$ cat config.mk
export PLATFORM = ihp-sg13g2
export DESIGN_NAME = alu_pipe
export DESIGN_NICKNAME = d
export VERILOG_FILES = /design/src/rtl/alu_pipe_pkg.sv /design/src/rtl/alu_slice.sv /design/src/rtl/alu_pipe.sv
export SDC_FILE = /design/constraint.sdc
export NUM_CORES = 1
export LEC_CHECK = 0
export BUFFER_PORTS_ARGS = -buffer_cell sg13g2_buf_2
export CORE_ASPECT_RATIO = 0.6
export CORE_MARGIN = 20
export CORE_UTILIZATION = 40
export CTS_BUF_LIST = sg13g2_buf_16
export DETAILED_ROUTE_END_ITERATION = 10
export HOLD_SLACK_MARGIN = 0.05
export PLACE_DENSITY = 0.63
export SYNTH_ARGS = -nofsm -noshare
export SYNTH_HDL_FRONTEND = slang
export SYNTH_SLANG_ARGS = --single-unit
$ cat constraint.sdc
create_clock -name clk -period 7.8 [get_ports clk]
set_input_delay 0.39 -clock clk [delete_from_list [all_inputs] [get_ports clk]]
set_output_delay 0.39 -clock clk [all_outputs]
set_load 0.02 [all_outputs]
$ cat src/rtl/alu_pipe_pkg.sv
`default_nettype none
// ============================================================================
//  Module   : alu_pipe_pkg
//  Purpose  : Shared opcode enumerations, FSM state codes and sizing helper
//             for the sliced multi-cycle ALU.
//  Revision : 1.0  initial release
// ============================================================================
package alu_pipe_pkg;

  // Arithmetic opcodes (mode = 1)
  typedef enum logic [2:0] {
    A_ADD  = 3'b000,
    A_ADC  = 3'b001,
    A_SUB  = 3'b010,
    A_SBB  = 3'b011,
    A_INC  = 3'b100,
    A_SHL1 = 3'b101,
    A_DEC  = 3'b110,
    A_CMP  = 3'b111
  } arith_op_e;

  // Logic opcodes (mode = 0)
  typedef enum logic [2:0] {
    L_AND  = 3'b000,
    L_OR   = 3'b001,
    L_XOR  = 3'b010,
    L_NOR  = 3'b011,
    L_NOT  = 3'b100,
    L_PASS = 3'b101,
    L_NAND = 3'b110,
    L_XNOR = 3'b111
  } logic_op_e;

  // FSM state codes
  localparam logic [1:0] S_IDLE = 2'd0;
  localparam logic [1:0] S_BUSY = 2'd1;
  localparam logic [1:0] S_DONE = 2'd2;

  // Number of slices needed to cover a full operand
  function automatic int nchunk(input int width, input int chunk);
    return width / chunk;
  endfunction

endpackage
`default_nettype wire

$ cat src/rtl/alu_slice.sv
`default_nettype none
// ============================================================================
//  Module   : alu_slice
//  Purpose  : Purely combinational CHUNK-bit ALU slice. The B operand and the
//             carry-in convention are derived from the opcode; cout/ovf are
//             meaningful at the slice MSB, which matters for the top slice.
//  Revision : 1.0  initial release
// ============================================================================
module alu_slice
  import alu_pipe_pkg::*;
#(
  parameter int CHUNK = 32
) (
  input  logic [CHUNK-1:0] a,
  input  logic [CHUNK-1:0] b,
  input  logic             mode,
  input  logic [2:0]       operation,
  input  logic             cin,
  output logic [CHUNK-1:0] r,
  output logic             cout,
  output logic             ovf,
  output logic             is_zero
);

  logic [CHUNK-1:0] w_bsel;
  logic [CHUNK:0]   w_sum;

  // Select the effective B operand, add, and form result/carry/overflow
  always_comb begin
    w_bsel = '0;
    w_sum  = '0;
    r      = '0;
    cout   = 1'b0;
    ovf    = 1'b0;
    if (mode) begin
      case (operation)
        A_ADD, A_ADC:        w_bsel = b;
        A_SUB, A_SBB, A_CMP: w_bsel = ~b;
        A_DEC:               w_bsel = '1;
        default:             w_bsel = '0;
      endcase
      w_sum = {1'b0, a} + {1'b0, w_bsel} + {{CHUNK{1'b0}}, cin};
      if (operation == A_SHL1) begin
        // cin carries the MSB of the previous slice into bit 0
        r    = {a[CHUNK-2:0], cin};
        cout = a[CHUNK-1];
        ovf  = a[CHUNK-1] ^ a[CHUNK-2];
      end else begin
        r    = w_sum[CHUNK-1:0];
        cout = w_sum[CHUNK];
        ovf  = (a[CHUNK-1] ~^ w_bsel[CHUNK-1]) & (w_sum[CHUNK-1] ^ a[CHUNK-1]);
      end
    end else begin
      case (operation)
        L_AND:   r = a & b;
        L_OR:    r = a | b;
        L_XOR:   r = a ^ b;
        L_NOR:   r = ~(a | b);
        L_NOT:   r = ~a;
        L_PASS:  r = b;
        L_NAND:  r = ~(a & b);
        default: r = ~(a ^ b);
      endcase
    end
  end

  assign is_zero = (r == '0);

endmodule
`default_nettype wire

$ cat src/rtl/alu_pipe.sv
`default_nettype none
// ============================================================================
//  Module   : alu_pipe
//  Purpose  : Multi-cycle WIDTH-bit ALU processing one CHUNK-bit slice per
//             clock, with valid/ready handshakes, registered flags and a
//             sticky carry (cy_s) for ADC/SBB chaining across operations.
//  Revision : 1.0  initial release
// ============================================================================
module alu_pipe
  import alu_pipe_pkg::*;
#(
  parameter int WIDTH = 128,
  parameter int CHUNK = 32
) (
  input  logic             clk,
  input  logic             rst_n,
  input  logic             in_valid,
  output logic             in_ready,
  input  logic [WIDTH-1:0] op1,
  input  logic [WIDTH-1:0] op2,
  input  logic             mode,
  input  logic [2:0]       operation,
  output logic             out_valid,
  input  logic             out_ready,
  output logic [WIDTH-1:0] out,
  output logic             carry_flag,
  output logic             zero_flag,
  output logic             sign_flag,
  output logic             overflow_flag
);

  localparam int              NCHUNK = nchunk(WIDTH, CHUNK);
  localparam int              IDXW   = (NCHUNK > 1) ? $clog2(NCHUNK) : 1;
  localparam logic [IDXW-1:0] LAST   = IDXW'(NCHUNK - 1);

  // Configuration guard: slices must tile the operand exactly, and SHL1
  // overflow needs at least two bits per slice.
  if (((WIDTH % CHUNK) != 0) || (CHUNK < 2)) begin : g_bad_cfg
    $error("alu_pipe: WIDTH must be a multiple of CHUNK and CHUNK >= 2");
  end

  logic [1:0]       r_state;
  logic [IDXW-1:0]  r_idx;
  logic [WIDTH-1:0] r_op1, r_op2;
  logic             r_mode;
  logic [2:0]       r_operation;
  logic             r_carry;
  logic             r_zacc;
  logic             r_cys;
  logic [WIDTH-1:0] r_out;
  logic             r_cf, r_zf, r_sf, r_vf;

  logic [CHUNK-1:0] w_a, w_b, w_r, w_slice_out;
  logic             w_cin, w_cout, w_ovf, w_is_zero;
  logic             w_last, w_accept;

  assign in_ready      = (r_state == S_IDLE) | ((r_state == S_DONE) & out_ready);
  assign out_valid     = (r_state == S_DONE);
  assign w_accept      = in_valid & in_ready;
  assign w_last        = (r_idx == LAST);
  assign out           = r_out;
  assign carry_flag    = r_cf;
  assign zero_flag     = r_zf;
  assign sign_flag     = r_sf;
  assign overflow_flag = r_vf;

  // Pick the operand slices addressed by the current slice index
  always_comb begin
    w_a = '0;
    w_b = '0;
    for (int k = 0; k < NCHUNK; k++) begin
      if (r_idx == IDXW'(k)) begin
        w_a = r_op1[k*CHUNK +: CHUNK];
        w_b = r_op2[k*CHUNK +: CHUNK];
      end
    end
  end

  // Slice 0 takes its carry from the opcode; later slices chain r_carry
  always_comb begin
    w_cin = r_carry;
    if (r_idx == '0) begin
      case (r_operation)
        A_ADC, A_SBB:        w_cin = r_cys;
        A_SUB, A_INC, A_CMP: w_cin = 1'b1;
        default:             w_cin = 1'b0;
      endcase
      if (!r_mode) w_cin = 1'b0;
    end
  end

  alu_slice #(.CHUNK(CHUNK)) u_slice (
    .a         (w_a),
    .b         (w_b),
    .mode      (r_mode),
    .operation (r_operation),
    .cin       (w_cin),
    .r         (w_r),
    .cout      (w_cout),
    .ovf       (w_ovf),
    .is_zero   (w_is_zero)
  );

  // CMP reports the subtraction in the flags but returns op1 unchanged
  assign w_slice_out = (r_mode && (r_operation == A_CMP)) ? w_a : w_r;

  // Handshake FSM, slice sequencing, result/flag registers and sticky carry
  always_ff @(posedge clk or negedge rst_n) begin
    if (!rst_n) begin
      r_state     <= S_IDLE;
      r_idx       <= '0;
      r_op1       <= '0;
      r_op2       <= '0;
      r_mode      <= 1'b0;
      r_operation <= '0;
      r_carry     <= 1'b0;
      r_zacc      <= 1'b0;
      r_cys       <= 1'b0;
      r_out       <= '0;
      r_cf        <= 1'b0;
      r_zf        <= 1'b0;
      r_sf        <= 1'b0;
      r_vf        <= 1'b0;
    end else if (r_state == S_BUSY) begin
      for (int k = 0; k < NCHUNK; k++) begin
        if (r_idx == IDXW'(k)) r_out[k*CHUNK +: CHUNK] <= w_slice_out;
      end
      r_carry <= w_cout;
      r_zacc  <= r_zacc & w_is_zero;
      if (w_last) begin
        r_cf    <= w_cout;
        r_vf    <= w_ovf;
        r_sf    <= w_r[CHUNK-1];
        r_zf    <= r_zacc & w_is_zero;
        if (r_mode) r_cys <= w_cout;
        r_idx   <= '0;
        r_state <= S_DONE;
      end else begin
        r_idx <= r_idx + IDXW'(1);
      end
    end else if (w_accept) begin
      // Accept from IDLE, or straight from DONE with no bubble
      r_op1       <= op1;
      r_op2       <= op2;
      r_mode      <= mode;
      r_operation <= operation;
      r_idx       <= '0;
      r_zacc      <= 1'b1;
      r_carry     <= 1'b0;
      r_state     <= S_BUSY;
    end else if ((r_state == S_DONE) && out_ready) begin
      r_state <= S_IDLE;
    end else if (r_state != S_DONE) begin
      r_state <= S_IDLE;
    end
  end

endmodule
`default_nettype wire
Word-level counts from Yosys, hierarchy flattened
Cells that the tools add are included.
W data, S select, Z words.
- reduce and logical (&&, ||, !) cells: 19
- muxes and demuxes: 33
- bitwise logic cells: 17
- equality and inequality tests: 14
- add/sub/neg operators: 3
- operators with widths (kind ; count):
    $mux W32 ; 12
    $pmux W32 S7 ; 1
    $not A32 Y32 ; 5
    $pmux W32 S3 ; 1
    $add A32 B32 Y33 ; 1
    $add A33 B1 Y33 ; 1
    $and A32 B32 Y32 ; 1
    $logic_not A32 Y1 ; 1
    $or A32 B32 Y32 ; 1
    $xor A32 B32 Y32 ; 1
    $mux W2 ; 8
    $eq A3 B3 Y1 const B ; 4
    $reduce_and A2 Y1 ; 6
    $mux W1 ; 10
    $eq A2 B2 Y1 const B ; 3
    $eq A3 B2 Y1 const B ; 2
    $reduce_or A3 Y1 ; 2
    $and A1 B1 Y1 ; 4
    $eq A2 B1 Y1 const B ; 2
    $logic_not A2 Y1 ; 2
    $ne A2 B2 Y1 const B ; 2
    $reduce_bool A4 Y1 ; 1
    $reduce_or A2 Y1 ; 2
    $eq A3 B1 Y1 const B ; 1
    10 further kinds ; 12
- input port bits: 264
- output and inout port bits: 134
- logic and storage cells: 103
- bits in registers: 399

Logic depth before layout (Yosys ltp)
Gate-level depths: netlist of run 1.
- depth in word-level cells: 15
- gate-level depth with buffers: 25
- gate-level depth less buffers: 15

By module
From an unflattened synthesis of run 1, not the netlist that was laid out.
- cell total of the unflattened synthesis: 2132
- area total of the unflattened synthesis: 42499.2 µm²
- by module, submodules not included (module ; area an instance (µm²) ; seq. area each (µm²) ; cells an instance ; instances):
    alu_pipe ; 31614.1 ; 19546.5 ; 993 ; 1
    alu_slice ; 10885.1 ; 0.0 ; 1139 ; 1

Least setup slack after synthesis of run 1
No wires, ideal clock.
- path type: register to register
- start point: reg r_idx[0]
- end point: reg r_out[127], in the netlist out[127]
- arrival time: 2733 ps
- library setup time: 129 ps
- stages on the path, launching flop included: 22
- data required time: 7671 ps
- period minus slack after synthesis: 2862 ps
- slack: 4938 ps
- path buffers: 9
- cell sequence: dfrbpq_1 > buf_16 > buf_16 > buf_16 > buf_8 > buf_4 > buf_4 > mux4_1 > buf_2 > inv_1 > nand3_1 > a221oi_1 > a22oi_1 > buf_4 > o21ai_1 > buf_4 > a21oi_2 > o21ai_1 > nand3_1 > a221oi_1 > a21oi_2 > o21ai_1
- word-level cells in the longest chain between the ends: 13
- elaborated cells between the ends (all ways): 30
- those cells by class: add/sub (2); eq/ne (3); mux (15); bitwise (8); reduce/logical (2)
- ends and longest elaborated chain (item ; line ; text):
    start, declared ; alu_pipe.sv:43 ; logic [IDXW-1:0] r_idx;
    start signal, assigned ; alu_pipe.sv:139 ; r_idx <= r_idx + IDXW'(1);
    $logic_not A2 Y1 ; alu_pipe.sv:72, alu_pipe.sv:82 ;
    $mux W32 (4 in a row) ; alu_pipe.sv:72 ; if (r_idx == IDXW'(k)) begin
    $not A32 Y32 ; alu_slice.sv:38 ; A_SUB, A_SBB, A_CMP: w_bsel = ~b;
    $pmux W32 S3 ; alu_slice.sv:36 ; case (operation)
    $mux W32 ; alu_slice.sv:35 ; if (mode) begin
    $add A32 B32 Y33 ; alu_slice.sv:42 ; w_sum = {1'b0, a} + {1'b0, w_bsel} + {{CHUNK{1'b0}}, cin};
    $add A33 B1 Y33 ; alu_slice.sv:42 ;
    $mux W32 ; alu_slice.sv:43 ; if (operation == A_SHL1) begin
    $mux W32 ; alu_slice.sv:35 ;
    $mux W32 ; alu_pipe.sv:105 ; assign w_slice_out = (r_mode && (r_operation == A_CMP)) ? w_a : w_r;
    end signal, assigned by index ; alu_pipe.sv:126 ; if (r_idx == IDXW'(k)) r_out[k*CHUNK +: CHUNK] <= w_slice_out;
    end, declared ; alu_pipe.sv:50 ; logic [WIDTH-1:0] r_out;
Several ways; a longest one is shown, not always the timed one. The select of a mux whose other input is x is not followed.
A chain may end at the register's enable or synchronous reset.

Worst setup path after layout of run 1
Ends and elaborated chain as after synthesis.

==> flow_metrics.env, run 1 <==
export IMPL_wl_mm=109
export IMPL_synth_seq_area_share_pct=46.0
export IMPL_setup_tns_ns=0
export IMPL_tap_cells=0
export IMPL_critPathMostFrequentCell="o21ai_1"
export IMPL_rsz0062_at_grt="false"
export IMPL_cts_root_buffer_cell="buf_16"
export IMPL_slew_viol_final=0
export IMPL_worstMarginPinSlew_ns=0.527
export IMPL_period_needed_ns=4.77
export IMPL_core_mm2=0.105
export IMPL_drc=0
export IMPL_timing_fmax_mhz=210
export IMPL_hold_buffers=0
export IMPL_crit_family="compound AO/OA/AOI/OAI gates"
export IMPL_critical_path_required_ns=7.95
export IMPL_synth_area_mm2=0.0425
export IMPL_hold_path_class="input pin to flip-flop"
export IMPL_clk_path_buf_depth=3
export IMPL_syn_nets=2654
export IMPL_antenna_cells=0
export IMPL_synth_cells=2390
export IMPL_start_util_pct=40.5
export IMPL_finalCritPeriodShare_pct=61.1
export IMPL_final_nets=3105
export IMPL_worstPathMaxFanout=8
export IMPL_layout_commonest_cell="dfrbpq_1"
export IMPL_hpwlAfterDp_mm=89.6
export IMPL_critPathMaxStageDelay_ns=0.38
export IMPL_setup_viol=0
export IMPL_maxSlewHeadroom_pct=79.0
export IMPL_grt_max_degree=9
export IMPL_cp_start_kind="flip-flop"
export IMPL_grt_use_total_pct=10.2
export IMPL_clkTransAtPathRegs_ns=0.03
export IMPL_final_cells=2846
export IMPL_place_inst=2780
export IMPL_cts_htree_levels=3
export IMPL_gp_congestion=0.552
export IMPL_finClkSkew_ns=0.0163
export IMPL_clk_latency_ns=0.30
export IMPL_cts_resized_gates=0
export IMPL_rows=66
export IMPL_drt_first_iter_violations=1337
export IMPL_firstDrtPassIters=6
export IMPL_critPathSlowestCell="dfrbpq_1"
export IMPL_max_cap_violations=0
export IMPL_numPortBuffers=397
export IMPL_detail_route_vias_per_cell=6.92
export IMPL_dieArea_mm2=0.135
export IMPL_fanout_violations=0
export IMPL_grt_pass1_wl_mm=159
export IMPL_yosysUniqueCellTypes=39
export IMPL_layout_common_cells="399 x dfrbpq_1, 397 x buf_2, 328 x o21ai_1, 307 x mux2_1, 286 x buf_1"
export IMPL_wire_per_inst_um=38.5
export IMPL_cts_buffers=59
export IMPL_path_class="flip-flop to flip-flop"
export IMPL_hold_viol_final=0
export IMPL_fp_dieH_um=292
export IMPL_clock_sinks=399
export IMPL_cts_tree="done"
export IMPL_status="finished clean"
export IMPL_crit_buf_inv=3
export IMPL_postRouteAntennaNets=0
export IMPL_die_w_um=461
export IMPL_yosysWarningCount=1
export IMPL_grt_ovfl_total=0
export IMPL_cts_setup_buffers=0
export IMPL_nFillCells=6041
export IMPL_worstPathArrival_ns=4.91
export IMPL_cp_end_kind="flip-flop"
export IMPL_ys_ff_latch=399
export IMPL_grt_pass1_vias=20200
export IMPL_drive_above_1_share_pct=17.1
export IMPL_synth_avg_cell_area_um2=17.8
export IMPL_dr_total_vias=19700
export IMPL_areaGrowthSynthToFinish_pct=13.7
export IMPL_crit_chain="buf_1 > buf_1 > buf_1 > mux4_1 > and3_1 > o21ai_1 > a221oi_1 > or4_1 > a221oi_1 > or4_1 > a21oi_1 > o21ai_1 > a21oi_2 > o21ai_1 > nand3_1 > a221oi_1 > a21oi_2 > o21ai_1"
export IMPL_antenna_found_initial=0
export IMPL_ios=398
==> through the flow <==
stage          utilization [%]  hold WS [ns]  setup slack, ns  instance area (µm²)
2_1_floorplan                -         0.273             4.94                42500
3_3_place_gp              43.2         0.271             3.34                45300
3_5_place_dp              43.2         0.278             3.10                45300
4_1_cts                   46.0         0.222             3.10                48300
5_1_grt                   46.0         0.184             2.72                48300
6_report                  46.0         0.263             3.03                48300
==> Yosys cell counts, drive strengths merged <==
cell / number / area share [%]
nand3: 94 / 2.0
xor2: 23 / 0.79
a22oi: 28 / 0.72
and4: 2 / 0.068
nand2: 246 / 4.2
nand2b: 15 / 0.32
nand4: 11 / 0.28
nor2: 126 / 2.2
nor2b: 11 / 0.24
and2: 44 / 0.94
nor4: 8 / 0.23
or2: 24 / 0.51
a221oi: 45 / 1.5
nor3: 45 / 1.1
a21oi: 132 / 2.9
or3: 18 / 0.54
o21ai: 328 / 7.0
or4: 7 / 0.24
inv: 38 / 0.52
nand3b: 4 / 0.12
and3: 12 / 0.36
mux2: 307 / 13
a21o: 45 / 1.3
xnor2: 28 / 0.96
mux4: 57 / 5.1
buf: 293 / 6.6
dfrbpq: 399 / 46
==> worst paths after layout <==
kind / start / endpoint / slack (ns) / depth (start not counted)
hold / removal: mode / r_mode / 0.26 / 3
setup reg to reg: r_idx[0] / out[127] / 3.03 / 18
min in group asynchronous: rst_n / r_op1[92] / 0.40 / 1
hold reg to reg: out[92] / out[92] / 0.28 / 2
setup / recovery: r_idx[0] / out[127] / 3.03 / 18
max in group asynchronous: rst_n / r_op2[107] / 5.62 / 8
==> state kept, by name, summed over array words and instances (netlist names), 2 cells and up <==
name	flops
out	128
r_idx	2
r_op1	128
r_op2	128
r_operation	3
r_state	2
==> per-layer routing <==
| layer | GRT usage, % | wire (µm) |
|---|---|---|
| Metal5 | 0.356 | 1210 |
| Metal3 | 17.3 | 50700 |
| Metal4 | 0.400 | 3760 |
| Metal2 | 23.1 | 53900 |
==> logic make-up (layout without fill, tap and decap cells) <==
logic type,count (synthesis),after routing,synth area share [%]
compound gates,578,578,13.5
xor+xnor,51,51,1.74
flops,399,399,46.0
simple gates,667,667,13.3
mux,364,364,18.2
buf+inv,331,787,7.14
==> worst register-to-register path, stage delays in order, from the launching register on <==
cell and delay (ns):
dfrbpq_1 0.38, buf_1 0.34, buf_1 0.37, buf_1 0.34, mux4_1 0.31, and3_1 0.15
o21ai_1 0.30, a221oi_1 0.23, or4_1 0.29, a221oi_1 0.23, or4_1 0.13, a21oi_1 0.12
o21ai_1 0.30, a21oi_2 0.14, o21ai_1 0.20, nand3_1 0.14, a221oi_1 0.35, a21oi_2 0.20
o21ai_1 0.12
==> area by class of cell <==
| cell class | instances | area (µm²) | share of cell area (%) |
|---|---|---|---|
| clock inverter | 1 | 5.44 | 0.0113 |
| sequential | 399 | 19500 | 40.5 |
| timing repair buffer | 683 | 5680 | 11.8 |
| clock buffer | 65 | 2950 | 6.11 |
| inverter | 38 | 220 | 0.455 |
| multi-input combinational | 1660 | 19900 | 41.2 |
Power of run 1 is left out: the tool's default activity adds up to more than one toggle a clock period on the data nets, which glitch-free logic cannot reach.
==> run 2: changes to the inputs <==
--- a/config.mk
+++ b/config.mk
@@ -12,7 +12,7 @@
 export CTS_BUF_LIST = sg13g2_buf_16
 export DETAILED_ROUTE_END_ITERATION = 10
 export HOLD_SLACK_MARGIN = 0.05
-export PLACE_DENSITY = 0.63
+export PLACE_DENSITY = 0.65
 export SYNTH_ARGS = -nofsm -noshare
 export SYNTH_HDL_FRONTEND = slang
 export SYNTH_SLANG_ARGS = --single-unit
==> constraint.sdc (replaced) <==
create_clock -name clk -period 4.12 [get_ports clk]
set_input_delay 0.206 -clock clk [delete_from_list [all_inputs] [get_ports clk]]
set_output_delay 0.206 -clock clk [all_outputs]
set_load 0.02 [all_outputs]
==> flow_metrics.env, run 2 (synthesized netlist as in run 1, its figures left out) <==
export IMPL_status="finished clean"
export IMPL_core_mm2=0.105
export IMPL_postRouteAntennaNets=0
export IMPL_setup_viol=0
export IMPL_grt_max_degree=9
export IMPL_slew_viol_final=0
export IMPL_fanout_violations=0
export IMPL_clock_sinks=399
export IMPL_firstDrtPassIters=5
export IMPL_numPortBuffers=397
export IMPL_cts_buffers=59
export IMPL_finalCritPeriodShare_pct=95.2
export IMPL_routed_top_layer="Metal5"
export IMPL_final_nets=3148
export IMPL_drc=0
export IMPL_drt_first_iter_violations=1138
export IMPL_clk_latency_ns=0.30
export IMPL_drive_above_1_share_pct=17.5
export IMPL_cts_root_buffer_cell="buf_16"
export IMPL_path_class="flip-flop to flip-flop"
export IMPL_fp_dieH_um=292
export IMPL_maxSlewHeadroom_pct=79.4
export IMPL_gp_congestion=0.584
export IMPL_worstMarginPinSlew_ns=0.516
export IMPL_detail_route_vias_per_cell=6.89
export IMPL_worstPathMaxFanout=8
export IMPL_nFillCells=5998
export IMPL_ios=398
export IMPL_hold_viol_final=0
export IMPL_antenna_cells=0
export IMPL_cts_htree_levels=3
export IMPL_dieArea_mm2=0.135
export IMPL_rows=66
export IMPL_grt_pass1_vias=20300
export IMPL_finClkSkew_ns=0.0130
export IMPL_cp_start_kind="flip-flop"
export IMPL_multi_input_area_mm2=0.0199
export IMPL_wl_metal2_mm=55.3
export IMPL_clk_path_buf_depth=3
export IMPL_max_cap_violations=0
export IMPL_layout_common_cells="413 x buf_2, 398 x dfrbpq_1, 328 x o21ai_1, 307 x mux2_1, 289 x buf_1"
export IMPL_worstPathArrival_ns=4.09
export IMPL_rsz0062_at_grt="false"
export IMPL_dr_total_vias=19900
export IMPL_die_w_um=461
export IMPL_grt_pass1_wl_mm=163
export IMPL_setup_tns_ns=0
export IMPL_areaGrowthSynthToFinish_pct=15.0
export IMPL_timing_fmax_mhz=255
export IMPL_tap_cells=0
export IMPL_antenna_found_initial=0
export IMPL_hold_path_class="input pin to flip-flop"
export IMPL_wl_mm=113
export IMPL_critical_path_required_ns=4.29
export IMPL_grt_ovfl_total=0
export IMPL_layout_commonest_cell="buf_2"
export IMPL_period_needed_ns=3.92
export IMPL_wl_metal4_mm=3.66
export IMPL_seq_area_mm2=0.0195
export IMPL_cp_end_kind="flip-flop"
export IMPL_start_util_pct=40.5
export IMPL_cts_tree="done"
export IMPL_wire_per_inst_um=39.1
export IMPL_route_metal3_wl_mm=53.3
export IMPL_hpwlAfterDp_mm=91.9
export IMPL_clkTransAtPathRegs_ns=0.03
export IMPL_grt_use_total_pct=10.5
## run 2: changes by cell type in the layout (fill, tap and decap cells not counted)
cell	previous run	this run
dlygate4sd3_1	0	22
dfrbpq_1	399	398
buf_4	0	1
dfrbpq_2	0	1
buf_8	0	1
buf_2	397	413
buf_1	286	289
## run 2: final timing paths
kind / from / to / slack, ns / cells after the start
hold / removal: mode / r_mode / 0.1 / 3
hold reg to reg: out[38] / out[38] / 0.28 / 2
setup reg to reg: r_idx[0] / zero_flag / 0.20 / 16
max in group asynchronous: rst_n / r_op2[45] / 2.57 / 6
setup / recovery: r_idx[0] / zero_flag / 0.20 / 16
min in group asynchronous: rst_n / out[118] / 0.33 / 2
## run 2: metrics by stage
| stage | instance area [µm²] | setup WS [ns] | hold slack, ns | instances | util [%] |
|---|---|---|---|---|---|
| floorplan | 42500 | 1.26 | 0.273 | 2390 | - |
| global placement | 45500 | 0.384 | 0.270 | 2790 | 43.3 |
| detailed placement | 45500 | 0.208 | 0.276 | 2790 | 43.3 |
| CTS | 48800 | 0.171 | 0.0501 | 2878 | 46.5 |
| global route | 48900 | 0.00258 | 0.0528 | 2889 | 46.6 |
| finish | 48900 | 0.199 | 0.0974 | 2889 | 46.6 |
## run 2: per-layer routing
layer   global-route usage (%)  vias up
Metal1                       -     9774
Metal2                    23.9     9424
Metal5                  0.0985        -
Metal4                   0.301       51
Metal3                    18.2      645
## run 2: layout make-up
class,instances,share of cell area [%]
Clock inverter,1,0.0111
Inverter,38,0.449
Clock buffer,65,6.04
Timing Repair Buffer,726,12.8
Multi-Input combinational cell,1660,40.7
Sequential cell,399,40.0
## run 2: repair_timing
action                     in CTS  in global routing
setup buffers                   0                 11
resized for setup               0                  2
hold buffers                   22                  0
hold endpoints to repair       22                  0
setup endpoints to repair       0                 14
## run 2: critical path: stages, from the launching register on
cell and delay [ns]:
dfrbpq_1 0.29, buf_1 0.29, mux4_1 0.37, inv_1 0.14
a221oi_1 0.25, nor3_2 0.13, a221oi_1 0.34, buf_1 0.25
a21oi_1 0.10, a21oi_1 0.30, o21ai_1 0.15, mux2_1 0.17
o21ai_1 0.11, nor4_1 0.29, nand4_1 0.25, nor4_2 0.19
mux2_1 0.14
Power of run 2 is left out for the same reason.
==> run 3: changes to the inputs <==
--- a/config.mk
+++ b/config.mk
@@ -8,11 +8,11 @@
 export BUFFER_PORTS_ARGS = -buffer_cell sg13g2_buf_2
 export CORE_ASPECT_RATIO = 0.6
 export CORE_MARGIN = 20
-export CORE_UTILIZATION = 40
+export CORE_UTILIZATION = 52
 export CTS_BUF_LIST = sg13g2_buf_16
 export DETAILED_ROUTE_END_ITERATION = 10
 export HOLD_SLACK_MARGIN = 0.05
-export PLACE_DENSITY = 0.65
+export PLACE_DENSITY = 0.81
 export SYNTH_ARGS = -nofsm -noshare
 export SYNTH_HDL_FRONTEND = slang
 export SYNTH_SLANG_ARGS = --single-unit
==> flow_metrics.env, run 3 (synthesized netlist as in run 1, its figures left out) <==
export IMPL_wl_mm=107
export IMPL_finalCritPeriodShare_pct=93.1
export IMPL_reg2regPathDepth=18
export IMPL_antenna_found_initial=0
export IMPL_firstDrtPassIters=4
export IMPL_cts_buffers=59
export IMPL_period_needed_ns=3.84
export IMPL_cp_start_kind="flip-flop"
export IMPL_status="finished clean"
export IMPL_detail_route_vias_per_cell=7.09
export IMPL_fin_area_mm2=0.0485
export IMPL_critical_path_required_ns=4.26
export IMPL_gp_congestion=0.591
export IMPL_worst_path_stages=18
export IMPL_die_w_um=409
export IMPL_grt_max_degree=9
export IMPL_rsz0062_at_grt="false"
export IMPL_antenna_cells=0
export IMPL_cts_root_buffer_cell="buf_16"
export IMPL_crit_family="compound AO/OA/AOI/OAI gates"
export IMPL_place_inst=2789
export IMPL_drc=0
export IMPL_wire_per_inst_um=37.3
export IMPL_layout_common_cells="412 x buf_2, 398 x dfrbpq_1, 328 x o21ai_1, 307 x mux2_1, 288 x buf_1"
export IMPL_clkTransAtPathRegs_ns=0.02
export IMPL_final_nets=3123
export IMPL_hold_viol_final=0
export IMPL_numPortBuffers=397
export IMPL_crit_buf_inv=3
export IMPL_setup_viol=0
export IMPL_grt_ovfl_total=0
export IMPL_dr_total_vias=20300
export IMPL_critPathLaunch="r_idx[0]"
export IMPL_worstPathArrival_ns=3.98
export IMPL_timing_fmax_mhz=261
export IMPL_crit_end="out[94]"
export IMPL_worstMarginPinSlew_ns=0.479
export IMPL_clk_path_buf_depth=3
export IMPL_areaGrowthSynthToFinish_pct=14.1
export IMPL_hold_buffers=0
export IMPL_maxSlewHeadroom_pct=80.9
export IMPL_critPathSlowestCell="mux4_1"
export IMPL_top_usage_layer="Metal2"
export IMPL_fp_dieH_um=261
export IMPL_placed_cell_area_mm2=0.0454
export IMPL_clk_latency_ns=0.29
export IMPL_hpwlAfterDp_mm=86.4
export IMPL_tap_cells=0
export IMPL_cts_tree="done"
export IMPL_grt_pass1_vias=20300
export IMPL_grt_pass1_wl_mm=158
export IMPL_drive_above_1_share_pct=17.7
export IMPL_start_util_pct=53.5
export IMPL_drt_first_iter_violations=1363
export IMPL_hold_path_class="input pin to flip-flop"
export IMPL_r2r_slack_ns=0.28
export IMPL_cp_end_kind="flip-flop"
export IMPL_finClkSkew_ns=0.0110
export IMPL_rows=57
export IMPL_postLayoutCoreUtil_pct=61.0
export IMPL_r2r_end="out[94]"
export IMPL_layout_commonest_cell="buf_2"
export IMPL_final_cells=2864
export IMPL_postRouteAntennaNets=0
export IMPL_dieArea_mm2=0.107
export IMPL_timing_rr_start="r_idx[0]"
export IMPL_clock_sinks=399
export IMPL_use_metal2_pct=30.1
export IMPL_slew_viol_final=0
export IMPL_max_cap_violations=0
export IMPL_core_mm2=0.0794
export IMPL_ios=398
export IMPL_cts_htree_levels=3
export IMPL_setup_tns_ns=0
export IMPL_critPathMaxStageDelay_ns=0.43
export IMPL_use_metal4_pct=0.623
export IMPL_fanout_violations=0
export IMPL_use_metal3_pct=20.4
export IMPL_grt_use_total_pct=12.5
export IMPL_worstPathMaxFanout=8
export IMPL_path_class="flip-flop to flip-flop"
export IMPL_crit_chain="buf_2 > buf_2 > mux4_1 > and2_1 > nor2_1 > a221oi_1 > or4_1 > a22oi_1 > or4_1 > a22oi_1 > buf_2 > o21ai_1 > a21oi_2 > o21ai_1 > xnor2_1 > a221oi_1 > a21oi_1 > o21ai_1"
[run 3: worst min-delay path by stage]
stage                endpoint      from  depth (start not counted)
floorplan             r_carry   r_carry                          2
global placement      out[41]   out[41]                          2
detailed placement   out[119]  out[119]                          2
CTS                 r_op2[67]   op2[67]                          2
global route        r_op1[72]   op1[72]                          2
finish                 r_mode      mode                          3
[run 3: metal layers]
metal | routed length [µm] | vias up
Metal4 | 5480 | 42
Metal2 | 53700 | 9663
Metal1 | - | 9727
Metal3 | 47300 | 875
Metal5 | 375 | -
[run 3: worst register-to-register path, stage by stage, from the launching register on]
cell and delay (ns):
dfrbpq_1 0.27, buf_2 0.21, buf_2 0.25, mux4_1 0.43, and2_1 0.16, nor2_1 0.13
a221oi_1 0.17, or4_1 0.28, a22oi_1 0.16, or4_1 0.14, a22oi_1 0.07, buf_2 0.14
o21ai_1 0.23, a21oi_2 0.12, o21ai_1 0.20, xnor2_1 0.12, a221oi_1 0.24, a21oi_1 0.22
o21ai_1 0.14
[run 3: what timing repair did]
action,4_1_cts,5_1_grt
setup buffers,0,9
gates resized for setup,0,2
hold endpoints to repair,0,0
endpoints found under the setup margin,0,11
[run 3: through the flow]
step | setup slack, ns | hold WS (ns)
3_3_place_gp | 0.394 | 0.270
2_1_floorplan | 1.26 | 0.273
6_report | 0.283 | 0.101
3_5_place_dp | 0.239 | 0.275
4_1_cts | 0.179 | 0.0523
5_1_grt | 0.0574 | 0.0551
[run 3: final cells by class]
cell class                 instances  area (µm²)
fill                            3880       31000
sequential                       399       19500
inverter                          38         220
timing repair buffer             701        5840
clock inverter                     1        5.44
multi-input combinational       1660       19900
clock buffer                      65        2950
Power of run 3 is left out for the same reason.
